## config.mk

```make
export PLATFORM = asap7
export DESIGN_NAME = branch_resolve_flat
export DESIGN_NICKNAME = d
export VERILOG_FILES = /design/src/rtl/branch_resolve_if.sv /design/src/rtl/branch_resolve.sv /design/src/flat_wrapper.sv
export SDC_FILE = /design/constraint.sdc
export NUM_CORES = 1
export LEC_CHECK = 0
export ABC_AREA = 1
export BUFFER_PORTS_ARGS = -buffer_cell BUFx2_ASAP7_75t_R
export CAP_MARGIN = 5
export CELL_PAD_IN_SITES_DETAIL_PLACEMENT = 1
export CELL_PAD_IN_SITES_GLOBAL_PLACEMENT = 1
export CORE_UTILIZATION = 35
export CORNER = TC
export DETAILED_ROUTE_END_ITERATION = 7
export PLACE_DENSITY_LB_ADDON = 0.08
export SYNTH_ARGS = -nofsm -noshare
export SYNTH_HDL_FRONTEND = slang
export SYNTH_SLANG_ARGS = --single-unit
export TNS_END_PERCENT = 100
```

## constraint.sdc

```tcl
# times in ps, capacitances in fF
create_clock -name clk -period 260 [get_ports clk]
set_input_delay 52 -clock clk [delete_from_list [all_inputs] [get_ports clk]]
set_output_delay 52 -clock clk [all_outputs]
set_load 1 [all_outputs]
```

## src/rtl/branch_resolve_if.sv

```systemverilog
// Bundle between the ID/EX pipeline controls and the branch resolution block.
//   Inputs to branch_resolve (driven by the master side):
//     id_valid, id_BS, id_PS, id_BrA, id_RAA  decoded branch in ID
//     stall                                   pipeline freeze
//     ex_zero                                 ALU zero flag for the EX instruction
//   Outputs from branch_resolve (driven by the slave side):
//     redirect, redirect_pc                   one-cycle fetch redirect
//     flush_if, flush_id                      wrong-path squash
//     busy                                    EX occupied or flushing
//     br_count, taken_count                   branch statistics (CW bits)
//     dbg_state                               FSM state (IDLE=0, EXEC=1, FLUSH=2)
// Handshake: there is no backpressure. A branch offered with id_valid=1 is
// taken into EX only in a cycle with stall=0 while EX is free or resolving
// not-taken; in any other cycle the offer is simply not captured.
interface branch_resolve_if #(
    parameter int CW = 16
);
    logic          id_valid;
    logic [1:0]    id_BS;
    logic          id_PS;
    logic [31:0]   id_BrA;
    logic [31:0]   id_RAA;
    logic          stall;
    logic          ex_zero;
    logic          redirect;
    logic [31:0]   redirect_pc;
    logic          flush_if;
    logic          flush_id;
    logic          busy;
    logic [CW-1:0] br_count;
    logic [CW-1:0] taken_count;
    logic [1:0]    dbg_state;

    modport master (
        output id_valid, id_BS, id_PS, id_BrA, id_RAA, stall, ex_zero,
        input  redirect, redirect_pc, flush_if, flush_id, busy,
               br_count, taken_count, dbg_state
    );

    modport slave (
        input  id_valid, id_BS, id_PS, id_BrA, id_RAA, stall, ex_zero,
        output redirect, redirect_pc, flush_if, flush_id, busy,
               br_count, taken_count, dbg_state
    );
endinterface

```

## src/rtl/branch_resolve.sv

```systemverilog
// Execute-stage branch resolution and pipeline-redirect controller.
// Latches the decoded branch from ID into an EX register, resolves it against
// the ALU zero flag, issues a registered one-cycle redirect on a taken branch,
// then squashes IF/ID for FLUSH_CYCLES cycles. Keeps branch statistics.
// Ports:
//   clk    rising-edge clock
//   rst_n  asynchronous active-low reset
//   bus    branch_resolve_if.slave (see interface header for signal list)
// Parameters:
//   FLUSH_CYCLES  flush length after a taken branch (1..15)
//   CW            statistics counter width (must match the interface CW)
module branch_resolve #(
    parameter int FLUSH_CYCLES = 2,
    parameter int CW           = 16
) (
    input  logic              clk,
    input  logic              rst_n,
    branch_resolve_if.slave   bus
);

    typedef enum logic [1:0] {
        IDLE  = 2'd0,
        EXEC  = 2'd1,
        FLUSH = 2'd2
    } state_t;

    state_t        state;
    logic [1:0]    ex_bs;
    logic          ex_ps;
    logic [31:0]   ex_bra;
    logic [31:0]   ex_raa;
    logic [3:0]    flush_cnt;
    logic          redirect_r;
    logic [31:0]   redirect_pc_r;
    logic          flush_r;
    logic [CW-1:0] br_r;
    logic [CW-1:0] taken_r;

    logic          ex_valid;
    logic          taken;
    logic [31:0]   target;

    // EX holds a live branch exactly while in EXEC.
    assign ex_valid = (state == EXEC);
    // Same select equation the PC mux uses.
    assign taken    = ex_bs[1] | (ex_bs[0] & (ex_ps ^ bus.ex_zero));
    assign target   = (ex_bs == 2'b10) ? ex_raa : ex_bra;

    always_ff @(posedge clk or negedge rst_n) begin
        if (!rst_n) begin
            state         <= IDLE;
            ex_bs         <= 2'b00;
            ex_ps         <= 1'b0;
            ex_bra        <= 32'd0;
            ex_raa        <= 32'd0;
            flush_cnt     <= 4'd0;
            redirect_r    <= 1'b0;
            redirect_pc_r <= 32'd0;
            flush_r       <= 1'b0;
            br_r          <= '0;
            taken_r       <= '0;
        end else begin
            redirect_r <= 1'b0;
            case (state)
                IDLE: begin
                    if (bus.id_valid && !bus.stall) begin
                        ex_bs  <= bus.id_BS;
                        ex_ps  <= bus.id_PS;
                        ex_bra <= bus.id_BrA;
                        ex_raa <= bus.id_RAA;
                        state  <= EXEC;
                    end
                end
                EXEC: begin
                    // A stall freezes EX completely: no resolve, no count.
                    if (!bus.stall) begin
                        if (ex_bs != 2'b00) begin
                            br_r <= br_r + CW'(1);
                        end
                        if (taken) begin
                            // The ID instruction is on the wrong path; it is dropped.
                            taken_r       <= taken_r + CW'(1);
                            redirect_r    <= 1'b1;
                            redirect_pc_r <= target;
                            flush_r       <= 1'b1;
                            flush_cnt     <= 4'(FLUSH_CYCLES);
                            state         <= FLUSH;
                        end else if (bus.id_valid) begin
                            ex_bs  <= bus.id_BS;
                            ex_ps  <= bus.id_PS;
                            ex_bra <= bus.id_BrA;
                            ex_raa <= bus.id_RAA;
                        end else begin
                            state <= IDLE;
                        end
                    end
                end
                FLUSH: begin
                    // Counts down regardless of stall; id_valid is ignored here.
                    if (flush_cnt <= 4'd1) begin
                        flush_cnt <= 4'd0;
                        flush_r   <= 1'b0;
                        state     <= IDLE;
                    end else begin
                        flush_cnt <= flush_cnt - 4'd1;
                    end
                end
                default: begin
                    state <= IDLE;
                end
            endcase
        end
    end

    assign bus.redirect    = redirect_r;
    assign bus.redirect_pc = redirect_pc_r;
    assign bus.flush_if    = flush_r;
    assign bus.flush_id    = flush_r;
    assign bus.busy        = (state != IDLE);
    assign bus.br_count    = br_r;
    assign bus.taken_count = taken_r;
    assign bus.dbg_state   = state;

endmodule
```

## src/flat_wrapper.sv

```systemverilog
// flat-port wrapper written by rule: the top's interface ports become plain ports
module branch_resolve_flat 
#(
    parameter int FLUSH_CYCLES = 2,
    parameter int CW           = 16
)
  (clk, rst_n, bus_id_valid, bus_id_BS, bus_id_PS, bus_id_BrA, bus_id_RAA, bus_stall, bus_ex_zero, bus_redirect, bus_redirect_pc, bus_flush_if, bus_flush_id, bus_busy, bus_br_count, bus_taken_count, bus_dbg_state);
  branch_resolve_if #(.CW(CW)) bus_i ();
  input  logic clk;
  input  logic rst_n;
  input wire logic [$bits(bus_i.id_valid)-1:0] bus_id_valid;
  input wire logic [$bits(bus_i.id_BS)-1:0] bus_id_BS;
  input wire logic [$bits(bus_i.id_PS)-1:0] bus_id_PS;
  input wire logic [$bits(bus_i.id_BrA)-1:0] bus_id_BrA;
  input wire logic [$bits(bus_i.id_RAA)-1:0] bus_id_RAA;
  input wire logic [$bits(bus_i.stall)-1:0] bus_stall;
  input wire logic [$bits(bus_i.ex_zero)-1:0] bus_ex_zero;
  output wire logic [$bits(bus_i.redirect)-1:0] bus_redirect;
  output wire logic [$bits(bus_i.redirect_pc)-1:0] bus_redirect_pc;
  output wire logic [$bits(bus_i.flush_if)-1:0] bus_flush_if;
  output wire logic [$bits(bus_i.flush_id)-1:0] bus_flush_id;
  output wire logic [$bits(bus_i.busy)-1:0] bus_busy;
  output wire logic [$bits(bus_i.br_count)-1:0] bus_br_count;
  output wire logic [$bits(bus_i.taken_count)-1:0] bus_taken_count;
  output wire logic [$bits(bus_i.dbg_state)-1:0] bus_dbg_state;
  assign bus_i.id_valid = bus_id_valid;
  assign bus_i.id_BS = bus_id_BS;
  assign bus_i.id_PS = bus_id_PS;
  assign bus_i.id_BrA = bus_id_BrA;
  assign bus_i.id_RAA = bus_id_RAA;
  assign bus_i.stall = bus_stall;
  assign bus_i.ex_zero = bus_ex_zero;
  assign bus_redirect = bus_i.redirect;
  assign bus_redirect_pc = bus_i.redirect_pc;
  assign bus_flush_if = bus_i.flush_if;
  assign bus_flush_id = bus_i.flush_id;
  assign bus_busy = bus_i.busy;
  assign bus_br_count = bus_i.br_count;
  assign bus_taken_count = bus_i.taken_count;
  assign bus_dbg_state = bus_i.dbg_state;
  branch_resolve #(.FLUSH_CYCLES(FLUSH_CYCLES), .CW(CW)) u_core (.clk(clk), .rst_n(rst_n), .bus(bus_i));
endmodule
```

After elaboration in Yosys (flattened, before gate mapping):

Index checks and enable logic that the tools add are counted.
W data, S select, Z words.

* register bits after elaboration: 139

* add/subtract/negate cells: 3
* order comparisons: 1
* equal/unequal tests: 10
* muxes and demuxes: 38
* bitwise gates (word level): 4
* reduce and logical (&&, ||, !) cells: 13

Operators with widths (count)
* $mux W32: 9
* $pmux W32 S2: 2
* $add A16 B1 Y16 const B: 2
* $mux W2: 9
* $mux W4: 3
* $mux W1: 10
* $reduce_and A3 Y1: 3
* $ne A2 B2 Y1 const B: 4
* $pmux W4 S2: 1
* $reduce_and A4 Y1: 2
* $reduce_bool A2 Y1: 4
* $pmux W2 S3: 1
* $reduce_and A5 Y1: 1
* $eq A2 B2 Y1 const B: 2
* $le A4 B1 Y1 const B: 1
* $ne A2 B1 Y1 const B: 2
* $pmux W1 S2: 2
* $pmux W2 S2: 1
* $sub A4 B1 Y4 const B: 1
* $ne A3 B3 Y1 const B: 1
* $eq A2 B1 Y1 const B: 1
* $logic_not A2 Y1: 1
* $and A1 B1 Y1: 1
* $logic_and A1 B1 Y1: 1
* 4 further kinds: 4

Depth between registers and ports, before layout:

Gate-level depths: netlist of run 1.

* depth in word-level cells: 6
* gate-level depth with buffers: 9
* mapped depth without buffers: 8

Worst setup path before layout of run 1:

Ideal clock, no wire load.

* kind: reg-to-reg
* start point: reg u_core.state[1] (netlist: u_core.bus.dbg_state[1])
* end point: reg u_core.taken_r[14] (netlist: u_core.bus.taken_count[14])
* arrival: 270.8 ps
* required time: 241.1 ps
* setup slack: -29.7 ps
* cell stages (with the launch flop): 9
* path buffers: 1
* path through: DFFASRHQNx1 INVx4 NOR2x2 NAND2x2 NOR2x2 NAND2x2 BUFx12f NOR2x1 XOR2x2

* longest elaborated chain between the ends: 2

Ends and longest elaborated chain
* start, declared: RTL line branch_resolve.sv:27 `state_t state;`
* start signal, assigned: RTL line branch_resolve.sv:51 `state <= IDLE;`
* start signal, assigned: RTL line branch_resolve.sv:71 `state <= EXEC;`
* start signal, assigned: RTL line branch_resolve.sv:87 `state <= FLUSH;`
* $eq A2 B1 Y1: RTL line branch_resolve.sv:64 `case (state)`
* $reduce_and A3 Y1 (no source line)
* end signal, assigned: RTL line branch_resolve.sv:82 `taken_r <= taken_r + CW'(1);`
* end, declared: RTL line branch_resolve.sv:37 `logic [CW-1:0] taken_r;`

Every way passes these cells.
A chain may end at the register's enable or synchronous reset.

Final worst setup path of run 1:

* start point: reg u_core.state[1] (netlist: u_core.bus.dbg_state[1])
* end point: reg u_core.ex_raa[10]

* longest elaborated chain between the ends: 3

Ends and longest elaborated chain
* $eq A2 B1 Y1 or $logic_not A2 Y1 (tied branches): RTL line branch_resolve.sv:64
* $ne A2 B2 Y1 (no source line), or another cell as far along
* $reduce_and A5 Y1 (no source line)
* end signal, assigned: RTL line branch_resolve.sv:70 `ex_raa <= bus.id_RAA;`
* end signal, assigned: RTL line branch_resolve.sv:92 `ex_raa <= bus.id_RAA;`
* end, declared: RTL line branch_resolve.sv:31 `logic [31:0] ex_raa;`

Parallel ways exist; a longest one is shown, timed or not.

==> flow_summary_export.csv, run 1 <==
group,metric,value,unit
die,rows,66,
setup_path,worstPathArrival,336,ps
finish,fin_cells,1479,
synthesis,ys_ff_latch,139,
die,start_util,35.3,%
route,post_drt_wl_per_cell,1.77,um
route,routed_wirelength,2.61,mm
global_route,gr-usage-all-layers,7.70,%
finish,drive_gt1_share,38.8,%
clocking,insertion_delay,85,ps
setup_path,cp-end-kind,"flop",
timing,hold_viol_final,0,
job,cap_violations,0,
die,dieArea,398,sq um
setup_path,path_max_fanout,8,
synthesis,synthDistinctLibCells,31,
placement,dp_hpwl,1.69,mm
global_route,grt-ovfl-total,0,
finish,fin_nets,1406,
setup_path,critPathLaunchType,"flop",
route,viasPerCell,5.66,
global_route,grt_pass1_vias,8047,
route,wl_m2,1.09,mm
finish,n_antenna_cell,0,
die,io_pins,142,
placement,pre_cts_slack,-3.49,ps
finish,fin_area,162,sq um
timing,fin_crit_sh,104,%
route,dr_wl_m4,134,um
timing,maxSlewHeadroom,70.6,%
clocking,cts_max_path_buffers,2,
clocking,cts_buffers,17,
placement,gp_congestion,0.511,
timing,period_minus_slack,272,ps
hold_path,hp-class,"in2reg",
route,drtAntennaViolNets,0,
global_route,grt_max_degree,39,
global_route,grt_first_pass_wirelength,3.95,mm
synthesis,synth_cells,835,
synthesis,yosysWarnings,1,
setup_path,worstSetupPathType,"reg2reg",
die,die_y,20.0,um
synthesis,syn-mean-instance-area,0.135,sq um
outcome,violations,"setup timing",
route,route.vias.total,8371,
synthesis,ys_seq_area_share,46.7,%
finish,fill_cells,2291,
synthesis,netlist_area,113,sq um
timing,final-setup-viol-count,71,
outcome,status,"finished with violations",
route,m3_length,1.29,mm
clocking,clock-root-buffer,"BUFx4",
timing,rsz0062_at_grt,"true",
timing,worstMarginPinSlew,94.2,ps
timing,fin_ws,-11.5,ps
finish,final-seq-area,52.7,sq um
timing,fmax,3680,MHz
pwr,total_power,3900,uW
die,dieWidth,20.0,um
timing,hold_ws,4.49,ps
die,core,319,sq um
clocking,cts_tree,"done",
pwr,power_density,24100,nW/um^2
setup_path,required,324,ps
route,drc,0,
pwr,cellLeakagePower,0.129,uW
pwr,peakVddDrop,5.62,mV
route,drt-pass1-iter-count,3,
timing,skew,5.25,ps
placement,place_inst,1256,
finish,synthToLayoutAreaGrowth,43.1,%
clocking,cts.htree.levels,4,
clocking,clk_pin_slew,15,ps
placement,portBuffers,141,
clocking,cts.sinks,139,
finish,multi_input_area,48.2,sq um
placement,placed_cell_area,135,sq um
route,drt_iter0_markers,149,
timing,slew_violations,0,
==> cells by family (layout without fill, tap and decap cells) <==
kind of cell | Yosys count | count (layout) | synth area share, %
AOI/OAI and AO/OA | 225 | 225 | 21.9
xor gates and xnor gates | 25 | 25 | 3.57
buffers and inverters | 252 | 625 | 12.1
DFF | 139 | 139 | 46.7
other | 1 | 139 | 0.0388
and+or+nand+nor | 193 | 194 | 15.8
==> registers in the layout, summed over array words and instances (netlist names) <==
name	cells
u_core.ex_bs	2
u_core.ex_bra	32
u_core.flush_cnt	4
u_core.bus.br_count	16
u_core.bus.flush_id	1
u_core.ex_ps	1
u_core.bus.dbg_state	2
u_core.bus.redirect	1
u_core.bus.taken_count	16
u_core.ex_raa	32
u_core.bus.redirect_pc	32
==> stage by stage <==
step,TNS (ps),util [%]
after floorplan,-1056,-
after global routing,-1292,50.6
after CTS,-57.1,47.2
after detailed placement,-5.42,42.3
after global placement,0,42.3
final,-354,50.6
==> cell usage in the layout (no fill, tap or decap), types with 15 or more instances in the layout <==
master / instances
AO21x1: 46
AO21x2: 21
BUFx10: 21
BUFx12f: 17
BUFx2: 254
BUFx3: 74
BUFx6f: 23
DFFASRHQNx1: 139
INVx1: 196
INVx2: 15
NAND2x1: 42
NOR2x1: 96
NOR2x2: 26
OAI21x1: 144
TIEHIx1: 139
XOR2x2: 23
==> cells in the mapped netlist <==
cell	count	area share [%]
AND2x2	8	0.62
AND3x1	5	0.39
AO21x1	47	3.6
AO21x2	20	1.8
AO221x1	1	0.13
AOI211x1	1	0.16
AOI21x1	7	0.72
AOI22x1	2	0.26
BUFx12f	5	1.2
BUFx2	18	1.2
BUFx3	14	1.1
BUFx6f	3	0.39
DFFASRHQNx1	139	47
INVx1	210	8.1
INVx2	1	0.052
INVx4	1	0.078
NAND2x1	47	3.6
NAND2x2	3	0.39
NAND3x1	1	0.14
NOR2x1	115	8.9
NOR2x2	7	0.90
NOR3x1	3	0.43
OA21x2	3	0.27
OAI21x1	144	15
OR2x2	1	0.078
OR3x1	2	0.16
OR4x1	1	0.090
TIEHIx1	1	0.039
XNOR2x2	1	0.14
XOR2x1	1	0.16
XOR2x2	23	3.3
==> where the power goes <==
group / internal [uW] / leakage [uW] / switching [uW]
Combinational: 1020 / 0.0984 / 1140
Clock: 340 / 0.00720 / 275
Sequential: 998 / 0.0237 / 126
==> layer usage <==
metal / vias up / global-route usage (%) / part of all wire [%]
M7: - / 0 / 0
M6: 0 / 0 / 0
M5: 0 / 2.48 / 3.7
M4: 90 / 2.23 / 5.1
M3: 274 / 15.8 / 50
M2: 4643 / 17.1 / 42
M1: 3364 / - / -
==> timing repair <==
action / 4_1_cts / 5_1_grt
gates resized for setup: 34 / 88
endpoints found under the hold margin: 100 / 17
setup endpoints to repair: 30 / 143
hold buffers: 104 / 17
setup buffers: 19 / 40
pin swaps: 5 / 19
cloned: 3 / 13
==> final cells by class <==
| cell class | instances | area share (%) |
|---|---|---|
| tie cells | 139 | 3.76 |
| inverters | 212 | 5.90 |
| repair buffers | 381 | 22.3 |
| clock inverters | 11 | 0.641 |
| multi-input cells | 444 | 29.9 |
| flip-flops and latches | 139 | 32.6 |
| well taps | 132 | 2.38 |
| clock buffers | 21 | 2.49 |
==> critical path, cell delays in order (launching register included) <==
cell	delay, ps
DFFASRHQNx1	60
BUFx3	24
INVx4	8
BUFx6f	17
OR3x2	42
OR2x6	37
BUFx3	26
BUFx12f	18
OAI21x1	13
==> path summary, 6_finish.rpt <==
kind                                    startpoint                    endpoint  slack (ps)  cells past startpoint
hold reg to reg                u_core.flush_cnt[3]         u_core.flush_cnt[3]          55                      1
max in group asynchronous                    rst_n            u_core.ex_raa[4]         153                      4
min in group asynchronous                    rst_n  u_core.bus.redirect_pc[18]          13                      3
setup reg to reg           u_core.bus.dbg_state[1]           u_core.ex_raa[10]         -12                      8
hold / removal                       bus_id_BrA[5]            u_core.ex_bra[5]           4                      4
setup / recovery           u_core.bus.dbg_state[1]           u_core.ex_raa[10]         -12                      8
Note: power is estimated with default switching activity, not from simulation.
==> run 2: changes to the inputs <==
--- a/config.mk
+++ b/config.mk
@@ -5,7 +5,7 @@
 export SDC_FILE = /design/constraint.sdc
 export NUM_CORES = 1
 export LEC_CHECK = 0
-export ABC_AREA = 1
+export ABC_AREA = 0
 export BUFFER_PORTS_ARGS = -buffer_cell BUFx2_ASAP7_75t_R
 export CAP_MARGIN = 5
 export CELL_PAD_IN_SITES_DETAIL_PLACEMENT = 1
@@ -13,7 +13,9 @@
 export CORE_UTILIZATION = 35
 export CORNER = TC
 export DETAILED_ROUTE_END_ITERATION = 7
+export MAX_ROUTING_LAYER = M5
 export PLACE_DENSITY_LB_ADDON = 0.08
+export SKIP_LAST_GASP = 1
 export SYNTH_ARGS = -nofsm -noshare
 export SYNTH_HDL_FRONTEND = slang
 export SYNTH_SLANG_ARGS = --single-unit
==> run 2 against run 1 <==
Net effect:
- register-to-register slack worse by 9.7 ps
- critical path depth is 3 lower
- fmax is 3.4% lower
- total power is 19% lower
- clock power is 0.7% higher
- sequential power is 4% higher
- the flow still finishes with violations (setup timing)
- combinational power is 37% lower
- global-route usage is 2.6 points higher
- die area is 16% lower
==> flow_summary_export.csv, run 2 <==
group,metric,value,unit
die,core,258,sq um
die,rows,59,
timing,fin_crit_sh,108,%
route,post_drt_wl_per_cell,1.90,um
placement,dp_hpwl,1.51,mm
hold_path,worstHoldPathCells,3,
route,m3_length,1.15,mm
setup_path,rrSetupSlack,-21,ps
clocking,clock-root-buffer,"BUFx4",
die,dieArea,333,sq um
pwr,cellLeakagePower,0.105,uW
route,drt-pass1-iter-count,2,
clocking,cts.sinks,139,
synthesis,synth_common_cells,"DFFASRHQNx1 (139), INVx1 (104), AO21x1 (103), NOR2x1 (72), NAND2x1 (35)",
global_route,grt_max_degree,39,
timing,skew,5.05,ps
route,wl_m2,917,um
pwr,total_power,3140,uW
clocking,clk_pin_slew,16,ps
timing,slew_violations,0,
setup_path,reg2reg_depth,5,
job,cap_violations,0,
synthesis,synthTopCellsByArea,"DFFASRHQNx1 (57%), AO21x1 (9.7%), NOR2x1 (6.8%)",
placement,portBuffers,141,
finish,synthToLayoutAreaGrowth,48.3,%
route,routed_wirelength,2.28,mm
die,start_util,35.8,%
synthesis,yosysTopAreaCellShare,57.0,%
clocking,cts.htree.levels,4,
synthesis,synth_most_common_cell,"DFFASRHQNx1",
finish,fin_area,137,sq um
clocking,insertion_delay,85,ps
placement,gp_congestion,0.579,
route,viasPerCell,5.91,
outcome,status,"finished with violations",
timing,hold_viol_final,0,
route,drtAntennaViolNets,0,
finish,final_common_cell,"BUFx2",
setup_path,worstPathArrival,345,ps
synthesis,synthDistinctLibCells,25,
finish,final_cell_mix,"BUFx2 (223), DFFASRHQNx1 (139), TIEHIx1 (139)",
global_route,grt_first_pass_wirelength,3.47,mm
global_route,grt_pass1_vias,6983,
timing,period_minus_slack,281,ps
timing,maxSlewHeadroom,60.6,%
setup_path,path_max_fanout,4,
synthesis,synth_ff_type,"DFFASRHQNx1",
setup_path,critPathLaunchType,"flop",
synthesis,ys_ff_latch,139,
global_route,gr-usage-all-layers,10.3,%
route,highest_layer,"M5",
timing,fmax,3560,MHz
global_route,grt-ovfl-total,0,
finish,fin_nets,1137,
clocking,cts_max_path_buffers,2,
route,dr_wl_m4,129,um
pwr,power_density,22900,nW/um^2
setup_path,r2r-start,"u_core.bus.dbg_state[0]",
hold_path,worstHoldStart,"bus_id_BrA[15]",
synthesis,syn-mean-instance-area,0.152,sq um
setup_path,worstSetupPathType,"reg2reg",
setup_path,cp-end-kind,"flop",
setup_path,reg2reg_to,"u_core.bus.taken_count[14]",
timing,fin_ws,-21.2,ps
finish,drive_gt1_share,44.2,%
synthesis,synth_top_area_cell,"DFFASRHQNx1",
finish,n_antenna_cell,0,
synthesis,synth_cells,608,
timing,rsz0062_at_grt,"true",
synthesis,netlist_area,92.5,sq um
synthesis,synthArstFlopShare,100,%
timing,worstMarginPinSlew,126,ps
clocking,cts_tree,"done",
hold_path,hp-class,"in2reg",
die,io_pins,142,
clocking,cts_buffers,17,
synthesis,yosysWarnings,1,
placement,placed_cell_area,115,sq um
hold_path,holdPathEnd,"u_core.ex_bra[15]",
synthesis,ys_seq_area_share,57.0,%
outcome,violations,"setup timing",
route,drc,0,
setup_path,required,324,ps
die,dieWidth,18.3,um
route,route.vias.total,7072,
die,die_y,18.3,um
finish,fill_cells,1784,
timing,final-setup-viol-count,121,
pwr,peakVddDrop,8.62,mV
route,drt_iter0_markers,108,
[run 2: cell type report]
| class | count | area (sq um) | share of cell area [%] |
|---|---|---|---|
| Timing Repair Buffer | 332 | 30.3 | 22.1 |
| Clock buffer | 22 | 4.10 | 2.99 |
| Tie cell | 139 | 6.08 | 4.43 |
| Inverter | 105 | 4.90 | 3.57 |
| Sequential cell | 139 | 52.7 | 38.4 |
| Clock inverter | 10 | 1.39 | 1.01 |
| Multi-Input combinational cell | 331 | 34.3 | 25.0 |
| Tap cell | 118 | 3.44 | 2.51 |
[run 2: cell families after synthesis]
kind of cell              Yosys count  synth area share, %
AOI/OAI and AO/OA                 144                 14.9
xor gates and xnor gates           30                 5.23
buffers and inverters             137                 7.63
DFF                               139                 57.0
other                               1               0.0473
and+or+nand+nor                   157                 15.2
[run 2: repair_timing]
item / 4_1_cts / 5_1_grt
cloned: 7 / 6
endpoints found under the hold margin: 92 / 19
setup endpoints to repair: 134 / 146
pin swaps: 18 / 15
setup buffers: 15 / 27
hold buffers: 69 / 19
resized for setup: 47 / 74
[run 2: worst max-delay path by stage]
| stage | from | endpoint | slack [ps] |
|---|---|---|---|
| after floorplan | u_core.ex_bs[1] | u_core.bus.taken_count[14] | -34 |
| after global placement | u_core.ex_bs[0] | u_core.bus.taken_count[14] | -21 |
| after detailed placement | u_core.ex_bs[0] | u_core.bus.taken_count[14] | -23 |
| after CTS | u_core.ex_bs[0] | u_core.bus.redirect_pc[18] | -21 |
| after global routing | u_core.bus.dbg_state[0] | u_core.bus.taken_count[14] | -29 |
| final | u_core.bus.dbg_state[0] | u_core.bus.taken_count[14] | -21 |
[run 2: report_power, final]
part	switching (uW)	internal, uW
Sequential	195	966
Clock	276	342
Combinational	600	765
[run 2: metal layers]
| layer | GRT usage, % | vias to the layer above |
|---|---|---|
| M1 | - | 2707 |
| M2 | 18.0 | 3977 |
| M3 | 16.1 | 299 |
| M4 | 2.34 | 89 |
| M5 | 2.49 | 0 |
| M6 | - | 0 |
| M7 | - | - |
[run 2: critical path, cell delays in order (launching register included)]
cell         delay, ps
DFFASRHQNx1         62
AO21x2              34
OR3x1               41
OR5x1               55
OR5x1               55
XNOR2x1             14
[run 2: per-stage QoR]
| stage | hold slack (ps) | util [%] | setup slack, ps | setup TNS (ps) | std cells |
|---|---|---|---|---|---|
| floorplan | 30.8 | - | -34.0 | -820 | 746 |
| global placement | 66.6 | 44.7 | -20.6 | -1302 | 1025 |
| detailed placement | 67.6 | 44.7 | -23.1 | -1465 | 1025 |
| CTS | 1.32 | 50.5 | -20.9 | -1850 | 1148 |
| global route | 0.215 | 53.2 | -28.9 | -2900 | 1196 |
| finish | 4.13 | 53.2 | -21.2 | -1699 | 1196 |
==> run 3: changes to the inputs <==
--- a/config.mk
+++ b/config.mk
@@ -15,6 +15,7 @@
 export DETAILED_ROUTE_END_ITERATION = 7
 export MAX_ROUTING_LAYER = M5
 export PLACE_DENSITY_LB_ADDON = 0.08
+export SETUP_SLACK_MARGIN = 2.0
 export SKIP_LAST_GASP = 1
 export SYNTH_ARGS = -nofsm -noshare
 export SYNTH_HDL_FRONTEND = slang
==> run 3 against run 2 <==
Net effect:
- the flow still finishes with violations (setup timing)
- cell count decreased by 0.50%
- fmax decreased by 0.95%
- setup slack got worse by 2.7 ps
- count of clock-buffer cells in the layout decreased by 1
- die area unchanged
- critical endpoint unchanged
- largest cell class unchanged
==> flow_summary_export.csv, run 3 (synthesis gave the netlist of run 2 again) <==
group,metric,value,unit
clocking,cts_buffers,17,
die,dieWidth,18.3,um
setup_path,reg2reg_to,"u_core.bus.taken_count[14]",
route,viasPerCell,5.88,
pwr,power_frac_seq,37.6,%
route,drt_iter0_markers,122,
route,drc,0,
route,post_drt_wl_per_cell,1.91,um
setup_path,reg2reg_depth,5,
hold_path,worstHoldPathCells,3,
clocking,clock-root-buffer,"BUFx4",
global_route,grt_first_pass_wirelength,3.59,mm
setup_path,worstPathArrival,347,ps
timing,period_minus_slack,284,ps
global_route,grt-ovfl-total,0,
timing,worstMarginPinSlew,99.5,ps
pwr,clkPwrFrac,19.1,%
placement,gp_congestion,0.587,
hold_path,worstHoldStart,"bus_id_RAA[27]",
setup_path,cp_slowest_cell,"DFFASRHQNx1",
finish,n_antenna_cell,0,
pwr,combPwrFrac,43.3,%
route,wl_m2,941,um
clocking,cts.sinks,139,
finish,drive_gt1_share,44.4,%
die,dieArea,333,sq um
die,die_y,18.3,um
clocking,cts_tree,"done",
setup_path,path_cells,"AO21x2 -> OR3x1 -> OR5x1 -> OR5x1 -> XNOR2x1",
setup_path,worstSetupPathType,"reg2reg",
placement,dp_hpwl,1.55,mm
route,dr_wl_m4,121,um
timing,fin_crit_sh,109,%
timing,maxSlewHeadroom,68.9,%
hold_path,hp-class,"in2reg",
timing,timing.setup.tns,-2059,ps
finish,utilization,52.9,%
route,drtAntennaViolNets,0,
finish,synthToLayoutAreaGrowth,47.6,%
clocking,cts_max_path_buffers,2,
pwr,p_sw,1070,uW
clocking,insertion_delay,84,ps
timing,skew,5.63,ps
setup_path,critPathLaunchType,"flop",
pwr,p_sw_share,34.4,%
die,io_pins,142,
placement,portBuffers,141,
global_route,grt_max_degree,38,
placement,placed_cell_area,116,sq um
setup_path,rrSetupSlack,-24,ps
timing,rsz0062_at_grt,"true",
route,route.vias.total,6997,
global_route,gr-usage-all-layers,10.8,%
setup_path,path_max_fanout,4,
timing,slew_violations,0,
setup_path,critical_path_buf_inv_count,0,
pwr,power_density,22800,nW/um^2
route,routed_wirelength,2.28,mm
outcome,violations,"setup timing",
job,cap_violations,0,
route,m3_length,1.13,mm
finish,final_common_cell,"BUFx2",
die,rows,59,
global_route,grt_pass1_vias,7029,
setup_path,path_common_cell,"OR5x1",
pwr,cellLeakagePower,0.104,uW
die,start_util,35.8,%
setup_path,crit_start,"u_core.bus.dbg_state[0]",
pwr,peakVddDrop,8.43,mV
setup_path,cp-end-kind,"flop",
finish,fin_area,137,sq um
placement,place_inst,1031,
timing,fmax,3520,MHz
setup_path,r2r-start,"u_core.bus.dbg_state[0]",
setup_path,required,323,ps
timing,final-setup-viol-count,126,
hold_path,holdPathEnd,"u_core.ex_raa[27]",
timing,hold_viol_final,0,
finish,final_cell_mix,"BUFx2 (215), DFFASRHQNx1 (139), TIEHIx1 (139)",
finish,fin_nets,1131,
setup_path,critPathMaxStageDelay,62,ps
timing,hold_ws,4.44,ps
clocking,cts.htree.levels,4,
timing,fin_ws,-23.9,ps
pwr,p_int,2040,uW
clocking,clk_pin_slew,16,ps
setup_path,cp_top_family,"simple AND/OR/NAND/NOR gates",
finish,fin_cells,1190,
route,drt-pass1-iter-count,4,
outcome,status,"finished with violations",
finish,fill_cells,1805,
die,core,258,sq um
-- run 3: layout make-up --
class,instances,area (sq um),share of cell area [%]
Sequential cell,139,52.7,38.6
Multi-Input combinational cell,331,34.7,25.4
Timing Repair Buffer,326,29.7,21.8
Tie cell,139,6.08,4.45
Inverter,105,4.90,3.59
Clock buffer,21,3.79,2.78
Tap cell,118,3.44,2.52
Clock inverter,11,1.27,0.929
-- run 3: worst reg2reg max path, stage by stage, from the launching register on --
cell	delay [ps]
DFFASRHQNx1	62
AO21x2	34
OR3x1	40
OR5x1	57
OR5x1	55
XNOR2x1	14
-- run 3: through the flow --
step / setup WS [ps] / total power (uW)
3_5_place_dp: -29.3 / 2280
4_1_cts: -22.0 / 3040
3_3_place_gp: -25.1 / 2260
6_report: -23.9 / 3110
2_1_floorplan: -34.0 / 1960
5_1_grt: -31.2 / 3230
-- run 3: repair_timing --
item	4_1_cts	5_1_grt
setup buffers	18	19
setup endpoints to repair	131	147
hold endpoints to repair	95	15
pin swaps	23	35
resized for setup	72	43
hold buffers	70	15
cloned	9	1
-- run 3: routing by layer --
layer / global-route usage, % / up-vias / part of all wire, %
M3: 16.7 / 309 / 50
M4: 2.18 / 83 / 5.3
M7: - / - / 0
M5: 2.50 / 0 / 3.6
M6: - / 0 / 0
M2: 19.3 / 3910 / 41
M1: - / 2695 / -
-- run 3: worst max path at each step --
stage                                       to  slack (ps)  depth (start not counted)
finish              u_core.bus.taken_count[14]         -24                          5
global route                 u_core.ex_raa[12]         -31                          6
CTS                    u_core.bus.br_count[14]         -22                          5
detailed placement     u_core.bus.br_count[14]         -29                          5
global placement       u_core.bus.br_count[14]         -25                          5
floorplan           u_core.bus.taken_count[14]         -34                          5
-- run 3: power by group through the flow --
stage / clock network (uW) / logic, uW / registers [uW]
CTS: 603 / 1280 / 1160
detailed placement: 0 / 1120 / 1160
global placement: 0 / 1100 / 1160
finish: 593 / 1350 / 1170
global route: 625 / 1420 / 1190
floorplan: 0 / 810 / 1150
